<file path="src/rtl/cpu_mc_pkg.sv">
// Shared types for the cpu_mc core: opcode and FSM state encodings plus instruction field offsets.
// The instruction word is {opcode[3:0], rd, rs, imm}, with imm in the least significant bits.
package cpu_mc_pkg;

    typedef enum logic [3:0] {
        OpNop  = 4'd0,
        OpAdd  = 4'd1,
        OpSub  = 4'd2,
        OpAnd  = 4'd3,
        OpOr   = 4'd4,
        OpXor  = 4'd5,
        OpAddi = 4'd6,
        OpLd   = 4'd7,
        OpSt   = 4'd8,
        OpBeq  = 4'd9,
        OpJmp  = 4'd10,
        OpMul  = 4'd11,
        OpHalt = 4'd15
    } opcode_e;

    typedef enum logic [2:0] {
        StIdle,
        StFetch,
        StDecode,
        StExec,
        StMem,
        StWb,
        StHalt,
        StErr
    } cpu_mc_state_e;

    function automatic int unsigned rs_lsb(int unsigned imm_w);
        return imm_w;
    endfunction

    function automatic int unsigned rd_lsb(int unsigned ra_w, int unsigned imm_w);
        return imm_w + ra_w;
    endfunction

    function automatic int unsigned op_lsb(int unsigned ra_w, int unsigned imm_w);
        return imm_w + 2 * ra_w;
    endfunction

endpackage

</file>
<file path="src/rtl/cpu_mc_regfile.sv">
// Register file for cpu_mc: two asynchronous read ports, one synchronous write port.
// r0 reads as zero and ignores writes; all registers clear on the asynchronous active-low reset.
module cpu_mc_regfile
    import cpu_mc_pkg::*;
#(
    parameter int unsigned DATA_WIDTH = 8,
    parameter int unsigned NREGS      = 8,
    localparam int unsigned RA_W      = $clog2(NREGS)
) (
    input  logic                  clk_i,
    input  logic                  rst_ni,
    input  logic [RA_W-1:0]       raddr_a_i,
    output logic [DATA_WIDTH-1:0] rdata_a_o,
    input  logic [RA_W-1:0]       raddr_b_i,
    output logic [DATA_WIDTH-1:0] rdata_b_o,
    input  logic                  we_i,
    input  logic [RA_W-1:0]       waddr_i,
    input  logic [DATA_WIDTH-1:0] wdata_i
);

    logic [DATA_WIDTH-1:0] regs_q [NREGS];

    always_ff @(posedge clk_i or negedge rst_ni) begin
        if (!rst_ni) begin
            for (int unsigned i = 0; i < NREGS; i++) begin
                regs_q[i] <= '0;
            end
        end else if (we_i && (waddr_i != '0)) begin
            regs_q[waddr_i] <= wdata_i;
        end
    end

    assign rdata_a_o = (raddr_a_i == '0) ? '0 : regs_q[raddr_a_i];
    assign rdata_b_o = (raddr_b_i == '0) ? '0 : regs_q[raddr_b_i];

endmodule

</file>
<file path="src/rtl/cpu_mc.sv">
// cpu_mc: multi-cycle CPU core (fetch/decode/execute/memory/writeback) with req/ready memory ports.
// Define CPU_MUL_EN to add MUL (opcode 11); without it opcode 11 is illegal and traps to ERR.
module cpu_mc
    import cpu_mc_pkg::*;
#(
    parameter int unsigned DATA_WIDTH = 8,
    parameter int unsigned NREGS      = 8,
    parameter int unsigned IP_WIDTH   = 8,
    parameter int unsigned IMM_WIDTH  = 8,
    parameter int unsigned ADDR_WIDTH = 8,
    localparam int unsigned RA_W      = $clog2(NREGS),
    localparam int unsigned INSTR_W   = 4 + 2 * RA_W + IMM_WIDTH
) (
    input  logic                  clk,
    input  logic                  rstn,
    input  logic                  start,
    output logic                  imem_req,
    output logic [IP_WIDTH-1:0]   imem_addr,
    input  logic                  imem_ready,
    input  logic [INSTR_W-1:0]    imem_rdata,
    output logic                  dmem_req,
    output logic                  dmem_we,
    output logic [ADDR_WIDTH-1:0] dmem_addr,
    output logic [DATA_WIDTH-1:0] dmem_wdata,
    input  logic                  dmem_ready,
    input  logic [DATA_WIDTH-1:0] dmem_rdata,
    output logic                  busy,
    output logic                  halted,
    output logic                  err,
    output logic [IP_WIDTH-1:0]   pc_out
);

    localparam int unsigned OpLsb = op_lsb(RA_W, IMM_WIDTH);
    localparam int unsigned RdLsb = rd_lsb(RA_W, IMM_WIDTH);
    localparam int unsigned RsLsb = rs_lsb(IMM_WIDTH);

    cpu_mc_state_e          state_q;
    logic [IP_WIDTH-1:0]    pc_q;
    logic [INSTR_W-1:0]     instr_q;
    logic [DATA_WIDTH-1:0]  op_a_q;
    logic [DATA_WIDTH-1:0]  op_b_q;
    logic [DATA_WIDTH-1:0]  result_q;
    logic                   imem_req_q;
    logic                   dmem_req_q;
    logic                   dmem_we_q;
    logic [ADDR_WIDTH-1:0]  dmem_addr_q;
    logic [DATA_WIDTH-1:0]  dmem_wdata_q;
    logic                   busy_q;
    logic                   halted_q;
    logic                   err_q;

    opcode_e                opcode;
    logic [RA_W-1:0]        rd_idx;
    logic [RA_W-1:0]        rs_idx;
    logic signed [IMM_WIDTH-1:0] imm;
    logic [DATA_WIDTH-1:0]  imm_ext;
    logic [DATA_WIDTH-1:0]  rs_rdata;
    logic [DATA_WIDTH-1:0]  rd_rdata;
    logic [DATA_WIDTH-1:0]  alu_res;
    logic [DATA_WIDTH-1:0]  ls_sum;
    logic [IP_WIDTH-1:0]    pc_inc;
    logic [IP_WIDTH-1:0]    pc_rel;

    assign opcode  = opcode_e'(instr_q[OpLsb +: 4]);
    assign rd_idx  = instr_q[RdLsb +: RA_W];
    assign rs_idx  = instr_q[RsLsb +: RA_W];
    assign imm     = instr_q[IMM_WIDTH-1:0];
    // Signed casts sign-extend the immediate into each destination width.
    assign imm_ext = DATA_WIDTH'(imm);
    assign ls_sum  = op_a_q + imm_ext;
    assign pc_inc  = pc_q + IP_WIDTH'(1);
    assign pc_rel  = pc_inc + IP_WIDTH'(imm);

    cpu_mc_regfile #(
        .DATA_WIDTH (DATA_WIDTH),
        .NREGS      (NREGS)
    ) u_regfile (
        .clk_i     (clk),
        .rst_ni    (rstn),
        .raddr_a_i (rs_idx),
        .rdata_a_o (rs_rdata),
        .raddr_b_i (rd_idx),
        .rdata_b_o (rd_rdata),
        .we_i      (state_q == StWb),
        .waddr_i   (rd_idx),
        .wdata_i   (result_q)
    );

    // op_a is R[rs], op_b is R[rd]: every two-operand op is rd <- rs op rd.
    always_comb begin
        alu_res = '0;
        case (opcode)
            OpAdd:   alu_res = op_a_q + op_b_q;
            OpSub:   alu_res = op_a_q - op_b_q;
            OpAnd:   alu_res = op_a_q & op_b_q;
            OpOr:    alu_res = op_a_q | op_b_q;
            OpXor:   alu_res = op_a_q ^ op_b_q;
            OpAddi:  alu_res = op_a_q + imm_ext;
`ifdef CPU_MUL_EN
            OpMul:   alu_res = op_a_q * op_b_q;
`endif
            default: alu_res = '0;
        endcase
    end

    always_ff @(posedge clk or negedge rstn) begin
        if (!rstn) begin
            state_q      <= StIdle;
            pc_q         <= '0;
            instr_q      <= '0;
            op_a_q       <= '0;
            op_b_q       <= '0;
            result_q     <= '0;
            imem_req_q   <= 1'b0;
            dmem_req_q   <= 1'b0;
            dmem_we_q    <= 1'b0;
            dmem_addr_q  <= '0;
            dmem_wdata_q <= '0;
            busy_q       <= 1'b0;
            halted_q     <= 1'b0;
            err_q        <= 1'b0;
        end else begin
            case (state_q)
                StIdle, StHalt, StErr: begin
                    if (start) begin
                        state_q    <= StFetch;
                        pc_q       <= '0;
                        imem_req_q <= 1'b1;
                        busy_q     <= 1'b1;
                        halted_q   <= 1'b0;
                        err_q      <= 1'b0;
                    end
                end
                StFetch: begin
                    if (imem_ready) begin
                        instr_q    <= imem_rdata;
                        imem_req_q <= 1'b0;
                        state_q    <= StDecode;
                    end
                end
                StDecode: begin
                    op_a_q  <= rs_rdata;
                    op_b_q  <= rd_rdata;
                    state_q <= StExec;
                end
                StExec: begin
                    case (opcode)
                        OpAdd, OpSub, OpAnd, OpOr, OpXor, OpAddi: begin
                            result_q <= alu_res;
                            state_q  <= StWb;
                        end
`ifdef CPU_MUL_EN
                        OpMul: begin
                            result_q <= alu_res;
                            state_q  <= StWb;
                        end
`endif
                        OpLd, OpSt: begin
                            dmem_req_q   <= 1'b1;
                            dmem_we_q    <= (opcode == OpSt);
                            dmem_addr_q  <= ADDR_WIDTH'(ls_sum);
                            dmem_wdata_q <= (opcode == OpSt) ? op_b_q : '0;
                            state_q      <= StMem;
                        end
                        OpBeq: begin
                            pc_q       <= (op_b_q == op_a_q) ? pc_rel : pc_inc;
                            imem_req_q <= 1'b1;
                            state_q    <= StFetch;
                        end
                        OpJmp: begin
                            pc_q       <= pc_rel;
                            imem_req_q <= 1'b1;
                            state_q    <= StFetch;
                        end
                        OpNop: begin
                            pc_q       <= pc_inc;
                            imem_req_q <= 1'b1;
                            state_q    <= StFetch;
                        end
                        OpHalt: begin
                            busy_q   <= 1'b0;
                            halted_q <= 1'b1;
                            state_q  <= StHalt;
                        end
                        default: begin
                            busy_q  <= 1'b0;
                            err_q   <= 1'b1;
                            state_q <= StErr;
                        end
                    endcase
                end
                StMem: begin
                    if (dmem_ready) begin
                        dmem_req_q <= 1'b0;
                        dmem_we_q  <= 1'b0;
                        if (dmem_we_q) begin
                            pc_q       <= pc_inc;
                            imem_req_q <= 1'b1;
                            state_q    <= StFetch;
                        end else begin
                            result_q <= dmem_rdata;
                            state_q  <= StWb;
                        end
                    end
                end
                StWb: begin
                    pc_q       <= pc_inc;
                    imem_req_q <= 1'b1;
                    state_q    <= StFetch;
                end
                default: state_q <= StIdle;
            endcase
        end
    end

    assign imem_req   = imem_req_q;
    assign imem_addr  = pc_q;
    assign dmem_req   = dmem_req_q;
    assign dmem_we    = dmem_we_q;
    assign dmem_addr  = dmem_addr_q;
    assign dmem_wdata = dmem_wdata_q;
    assign busy       = busy_q;
    assign halted     = halted_q;
    assign err        = err_q;
    assign pc_out     = pc_q;

endmodule

</file>
<file path="config.mk">
export PLATFORM = ihp-sg13g2
export DESIGN_NAME = cpu_mc
export DESIGN_NICKNAME = d
export VERILOG_FILES = /design/src/rtl/cpu_mc_pkg.sv /design/src/rtl/cpu_mc_regfile.sv /design/src/rtl/cpu_mc.sv
export SDC_FILE = /design/constraint.sdc
export NUM_CORES = 1
export LEC_CHECK = 0
export ABC_AREA = 1
export BUFFER_PORTS_ARGS = -buffer_cell sg13g2_buf_2
export CAP_MARGIN = 20
export CORE_MARGIN = 25
export CORE_UTILIZATION = 60
export DETAILED_ROUTE_END_ITERATION = 7
export PLACE_DENSITY_LB_ADDON = 0.15
export SYNTH_ARGS = -nofsm -noshare
export SYNTH_HDL_FRONTEND = slang
export SYNTH_SLANG_ARGS = --single-unit
</file>
<file path="constraint.sdc">
create_clock -name clk -period 2.9 [get_ports clk]
set_input_delay 0 -clock clk [delete_from_list [all_inputs] [get_ports clk]]
set_output_delay 0 -clock clk [all_outputs]
set_load 0.02 [all_outputs]
</file>
==> metrics, run 1 <==
Via-to-Cell Ratio about 6.4; Inserted Diodes 0; syn_area_per_cell 14.5 µm²; post_cts resized 0; routability cong. around 0.54; Synth Register Bits 131; crit path kind register to register; fin nets 1129; total leakage power 478 nW; GR Util Metal3 14.7%; maximum clock rate 498 MHz; Sink Count 131; fraction of layout cells with a size suffix above 1 14.7%; final WL 29.0 mm; CP arrival 2260 ps; critical path's most frequent cell nor2_1; detailed placement HPWL 21.9 mm; Slowest cell on crit path dlygate4sd3_1; Pre-Repair DR Iteration Count 4; effective utilization at floorplan just over 60%; CTS Buf Count 49; Row Count 39; Switching Fraction 32.1%; Crit. End Element register; syn_nets ~970; Setup Buffers After CTS 0; layer with the highest usage Metal2; status finished, violations left; post-synthesis simple-gate area fraction 23.4%; setup violators final 0; area grow syn2layout 19.3%; Max H-tree Level 5; Worst Setup Start Kind register; routed vias 7018; total gr overflow 0; Pwr Total 0.00902 W; commonest non-fill, non-tap cells in the layout nand2_1 (178), o21ai_1 (135), dfrbpq_1 (131); drt drc 0; Worst-Skew Late Latency 370 ps; chip height 200 µm; CP bufs+invs 4; first-pass GRT wire length around 45 mm; max-fanout violation count 1; CP required 3150 ps; multiplexer area fraction after synthesis 1.74%; Compound-Gate Fraction of Synth Area between 10% and 20%; CTS Buffer Depth 3; crit path time final 2010 ps; area of placed instances 0.0141 mm²; sequential area share after synthesis between 40% and 50%; most common cell after layout, fill and taps aside nand2_1; initial antenna violation count 0; largest family of logic cells by synthesized area simple AND/OR/NAND/NOR gates; Max rail drop VDD 0.0317 V; final setup TNS 0 ps; I/O Pins between 60 and 70; pwr/cell area 558 mW/mm²; DIE WIDTH between 200 and 250 µm; final instance area roughly 0.016 mm²; 1st-iter DRT viols 431; vias in the first global route roughly 6.9k; Clock Skew between 5 and 6 ps; crit-path leading delay family buffers and inverters; failing checks max-fanout violations; clock network power share 25.6%; internal power 0.00613 W; # Taps 0; Gate power share around a third; Final Hold Vio Count 0; xor and xnor area share after synthesis 3.10%; Critical Path Max Stage Delay between 400 and 500 ps; Switch Pwr 0.00289 W; routing usage on Metal2 25.8%; Max FO, Critical Path 5; Metal4 track demand over resource 0.123%; period utilization between 60 and 70%; RSZ-0062 raised after global routing false; total die area roughly 0.040 mm²; pin count of the biggest net entering global routing 17; Total GRT Usage 9.86%; Cell Chain, Critical Path inv_2 > nor2_1 > inv_1 > nor2_1 > nand2_1 > nor2_1 > dlygate4sd3_1 > a21oi_1 > dlygate4sd3_1; count of cell types in the netlist 34; Ys Warns 1; core area 0.0221 mm²; Slew Limit Fails 0; Max-cap violations 0; CTS Hold Bufs 34; ANT nets after route 0; Flop pwr share a little over two fifths; Worst Tran Pin Value 474 ps; post-layout util 73.3%; Slew headroom between 80% and 90%; worst hold path class primary input to register; clock-pin slew on the worst setup and hold paths approximately 20 ps; Post-Synthesis Cells around 930; root buffer cell buf_8; number of port buffers 68; CTS tree done; Synth Cell Area approximately 0.014 mm²; DR WL/cell 26.4 µm
==> area by class of cell <==
| cell class | instances | area [µm²] |
|---|---|---|
| Sequential cell | 131 | 6420 |
| Multi-Input combinational cell | 663 | 6100 |
| Fill cell | 1040 | 5900 |
| Timing Repair Buffer | 167 | 1640 |
| Clock buffer | 49 | 1500 |
| Inverter | 86 | 495 |
| Clock inverter | 3 | 16.3 |
==> power by group through the flow <==
stage	registers [W]	clock network, W	logic [W]
6_report	0.00386	0.00231	0.00285
5_1_grt	0.00393	0.00241	0.00317
4_1_cts	0.00386	0.00232	0.00283
3_5_place_dp	0.00387	0	0.00275
3_3_place_gp	0.00386	0	0.00272
2_1_floorplan	0.00378	0	0.00212
==> state kept, by name, indices dropped and copies added, names as in the netlist, 3 cells and up <==
register          flops
u_regfile.regs_q     56
instr_q              18
dmem_addr             8
dmem_wdata            8
imem_addr             8
op_a_q                8
op_b_q                8
result_q              8
state_q               3
==> tightest hold or removal path, stage by stage <==
cell	delay [ps]
dlygate4sd3_1	340
buf_2	70
nor2_1	30
a21oi_1	30
==> through the flow <==
step | worst slack (ps) | instances | hold WS (ps)
final | 891 | 1099 | 170
after global routing | 804 | 1099 | 149
after CTS | 1010 | 1099 | 149
after detailed placement | 1210 | 1013 | 178
after global placement | 1260 | 1013 | 178
after floorplan | 1440 | 934 | 97.0
==> cells by family after synthesis <==
kind of cell              count (synthesis)
DFF                                     131
xor gates and xnor gates                 29
buffers and inverters                   140
muxes                                    13
and+or+nand+nor                         386
AOI/OAI and AO/OA                       235
==> cell usage after synthesis, drive strengths merged <==
master,number,share of area [%]
nor4,5,0.40
nand3b,3,0.28
xnor2,11,1.2
nor2,80,4.4
nand2b,11,0.78
nor3,10,0.78
o21ai,135,9.0
a21o,2,0.19
mux2,13,1.7
xor2,18,1.9
a21oi,58,3.9
nand4,6,0.48
a221oi,14,1.5
inv,86,3.7
a22oi,26,2.1
and4,5,0.54
dfrbpq,131,47
and2,5,0.33
buf,54,4.0
nand3,52,3.5
nor2b,8,0.56
nand2,201,11
==> worst paths after layout <==
check | end | slack (ps) | startpoint | cells after the start
max | instr_q[17] | 890 | state_q[0] | 9
min | instr_q[10] | 170 | imem_rdata[10] | 4
max reg2reg | instr_q[17] | 890 | state_q[0] | 9
min reg2reg | dmem_wdata[1] | 290 | dmem_wdata[1] | 2
max in group asynchronous | instr_q[14] | 1850 | rstn | 5
min in group asynchronous | instr_q[11] | 270 | rstn | 2
==> layer usage <==
layer / wire length, µm / part of all wire, %
Metal5: 0 / 0
Metal4: 1310 / 4.5
Metal3: 12300 / 42
Metal2: 15500 / 53
Power figures use the tool's default switching activity.
==> run 2, diff against run 1 <==
ABC_AREA = 0   (was 1)
CORE_UTILIZATION = 55   (was 60)
clock period = 1.83 ns   (was 2.9 ns; I/O delays follow)
==> run 2 against run 1 <==
Effect of this change: the run still ends with max-fanout violations unresolved; synthesized cell count rose by 4.7%; largest power group unchanged; global-route usage down 0.086 points; final cell count up 5.0%; clock power rose by 60%; wire length grew 21%; register-to-register slack worse by 790 ps; count of clock-buffer cells in the layout unchanged; largest cell class is now multi-input gates; sequential power grew 60%; die area is 18% higher; sequential cell count stayed put.
==> metrics, run 2 <==
status finished, violations left; failing checks max-fanout violations; commonest cells in the netlist dfrbpq_1 (131), mux2_1 (91), o21ai_1 (91); syn_nets 1009; effective utilization at floorplan between 50% and 60%; Row Count 43; top flop regs u_regfile.regs_q x56, instr_q x18; Cell Chain, Critical Path xor2_1 > nor4_2 > a22oi_1 > o21ai_1 > buf_1 > o21ai_1 > buf_4 > a21o_1 > a221oi_1 > nand3_1; sequential area share after synthesis 41.6%; ANT nets after route 0; I/O Pins 69; Yosys top cell area share 41.6%; final setup TNS 0 ps; Via-to-Cell Ratio 6.76; hold path depth 3; Slew Limit Fails 0; Most flops, register u_regfile.regs_q; Worst Setup Start Kind register; CP arrival 1970 ps; routability cong. 0.506; detailed placement HPWL around 27 mm; leading area contributor after synthesis dfrbpq_1; R2R cell count 10; routed vias between 7k and 8k; Max H-tree Level 5; vias in the first global route just under 8k; Inserted Diodes 0; pwr/cell area roughly 850 mW/mm²; chip height between 200 and 250 µm; crit path kind register to register; Top FF cell, synth dfrbpq_1; Final Hold Vio Count 0; Max rail drop VDD about 0.012 V; # Taps 0; total gr overflow 0; worst r2r src op_b_q[1]; count of cell types in the netlist 37; CP bufs+invs 2; worst hold path class primary input to register; Max-cap violations 0; core area approximately 0.027 mm²; Crit. Startpoint op_b_q[1]; CP required approximately 2100 ps; crit path time final about 1700 ps; fraction of layout cells with a size suffix above 1 12.0%; area grow syn2layout 17.1%; DIE WIDTH ~220 µm; CTS Buffer Depth 3; Synth area leaders dfrbpq_1 (42%), mux2_1 (11%), o21ai_1 (5.3%); Slowest cell on crit path dfrbpq_1; pin count of the biggest net entering global routing 17; initial antenna violation count 0; Pre-Repair DR Iteration Count 5; Synth Cell Area 0.0154 mm²; RSZ-0062 raised after global routing false; Worst-Skew Late Latency roughly 370 ps; total die area 0.0473 mm²; Sink Count about 130; fin nets 1184; hold wc startpoint imem_ready; Slew headroom 81.9%; setup violators final 0; clock-pin slew on the worst setup and hold paths ~30 ps; Clock Skew between 10 and 15 ps; Crit. End Element register; final instance area 0.0181 mm²; first-pass GRT wire length 54.0 mm; DR WL/cell 30.5 µm; max reg flops 56; Critical Path Max Stage Delay 240 ps; Reg2Reg Setup Slack ~98 ps; critical path's most frequent cell o21ai_1; drt drc 0; commonest non-fill, non-tap cells in the layout buf_1 (133), dfrbpq_1 (129), o21ai_1 (91), mux2_1 (91), nand2_1 (82); most common cell after layout, fill and taps aside buf_1; Worst Tran Pin Value 453 ps; CTS Buf Count 49; Total GRT Usage ~9.8%; period utilization 94.6%; Post-Synthesis Cells between 900 and 1k; Max FO, Critical Path 8; root buffer cell buf_8; count leader, synth dfrbpq_1; number of port buffers 68; max-fanout violation count 1; total leakage power 692 nW; final WL roughly 35 mm; hold endpoint instr_q[16]; maximum clock rate 577 MHz; Synth Register Bits between 100 and 150; area of placed instances around 0.016 mm²; crit-path leading delay family compound AO/OA/AOI/OAI gates; Reg-to-Reg End imem_addr[7]; syn_area_per_cell 15.8 µm²; CTS tree done; 1st-iter DRT viols 453; Ys Warns 1
==> run 2: worst reg2reg max path, stage by stage (launching register included) <==
cell	delay, ps
dfrbpq_1	240
xor2_1	200
nor4_2	200
a22oi_1	100
o21ai_1	220
buf_1	140
o21ai_1	70
buf_4	100
a21o_1	110
a221oi_1	130
nand3_1	80
==> run 2: per-stage QoR <==
stage                     power [W]  std cells  worst slack (ps)  util (%)  hold slack, ps
after global placement       0.0115       1068               111      59.0             164
after CTS                    0.0153       1149              24.3      66.3            60.5
after detailed placement     0.0115       1068              48.0      59.0             166
after floorplan              0.0101        978               347         -            95.6
final                        0.0154       1154              98.0      66.6            71.0
after global routing         0.0162       1154              12.6      66.6            66.9
==> run 2: logic make-up (layout without fill, tap and decap cells) <==
group	Yosys count	count (layout)	synth area share, %
buffers and inverters	152	328	8.00
xor gates and xnor gates	37	37	3.48
and+or+nand+nor	318	318	18.3
AOI/OAI and AO/OA	241	241	16.0
DFF	131	131	41.6
muxes	99	99	12.7
==> run 2: worst max-delay path by stage <==
| stage | to | slack (ps) | cells past startpoint |
|---|---|---|---|
| 6_report | imem_addr[7] | 100 | 10 |
| 5_1_grt | imem_addr[6] | 10 | 8 |
| 4_1_cts | imem_addr[7] | 20 | 8 |
| 3_5_place_dp | imem_addr[7] | 50 | 8 |
| 3_3_place_gp | imem_addr[7] | 110 | 8 |
| 2_1_floorplan | imem_addr[7] | 350 | 9 |
==> run 2: layout make-up <==
cell class	instances	area [µm²]
Fill cell	1315	9080
Multi-Input combinational cell	695	7800
Sequential cell	131	6420
Timing Repair Buffer	235	2110
Clock buffer	49	1500
Inverter	41	227
Clock inverter	3	16.3
==> run 2: report_power, final <==
part	switching, W	total (W)	internal [W]
logic	0.00316	0.00557	0.00241
registers	0.000810	0.00618	0.00537
clock network	0.00110	0.00369	0.00259
==> run 2: metal layers <==
| layer | GRT usage [%] | wire [µm] |
|---|---|---|
| Metal5 | 0.160 | 193 |
| Metal4 | 0.202 | 1210 |
| Metal3 | 16.6 | 16600 |
| Metal2 | 22.8 | 17200 |
==> run 2: timing repair <==
| action | 4_1_cts | 5_1_grt |
|---|---|---|
| endpoints found under the setup margin | 0 | 9 |
| setup buffers | 0 | 5 |
| gates resized for setup | 0 | 4 |
| endpoints found under the hold margin | 33 | 0 |
| hold buffers | 29 | 0 |
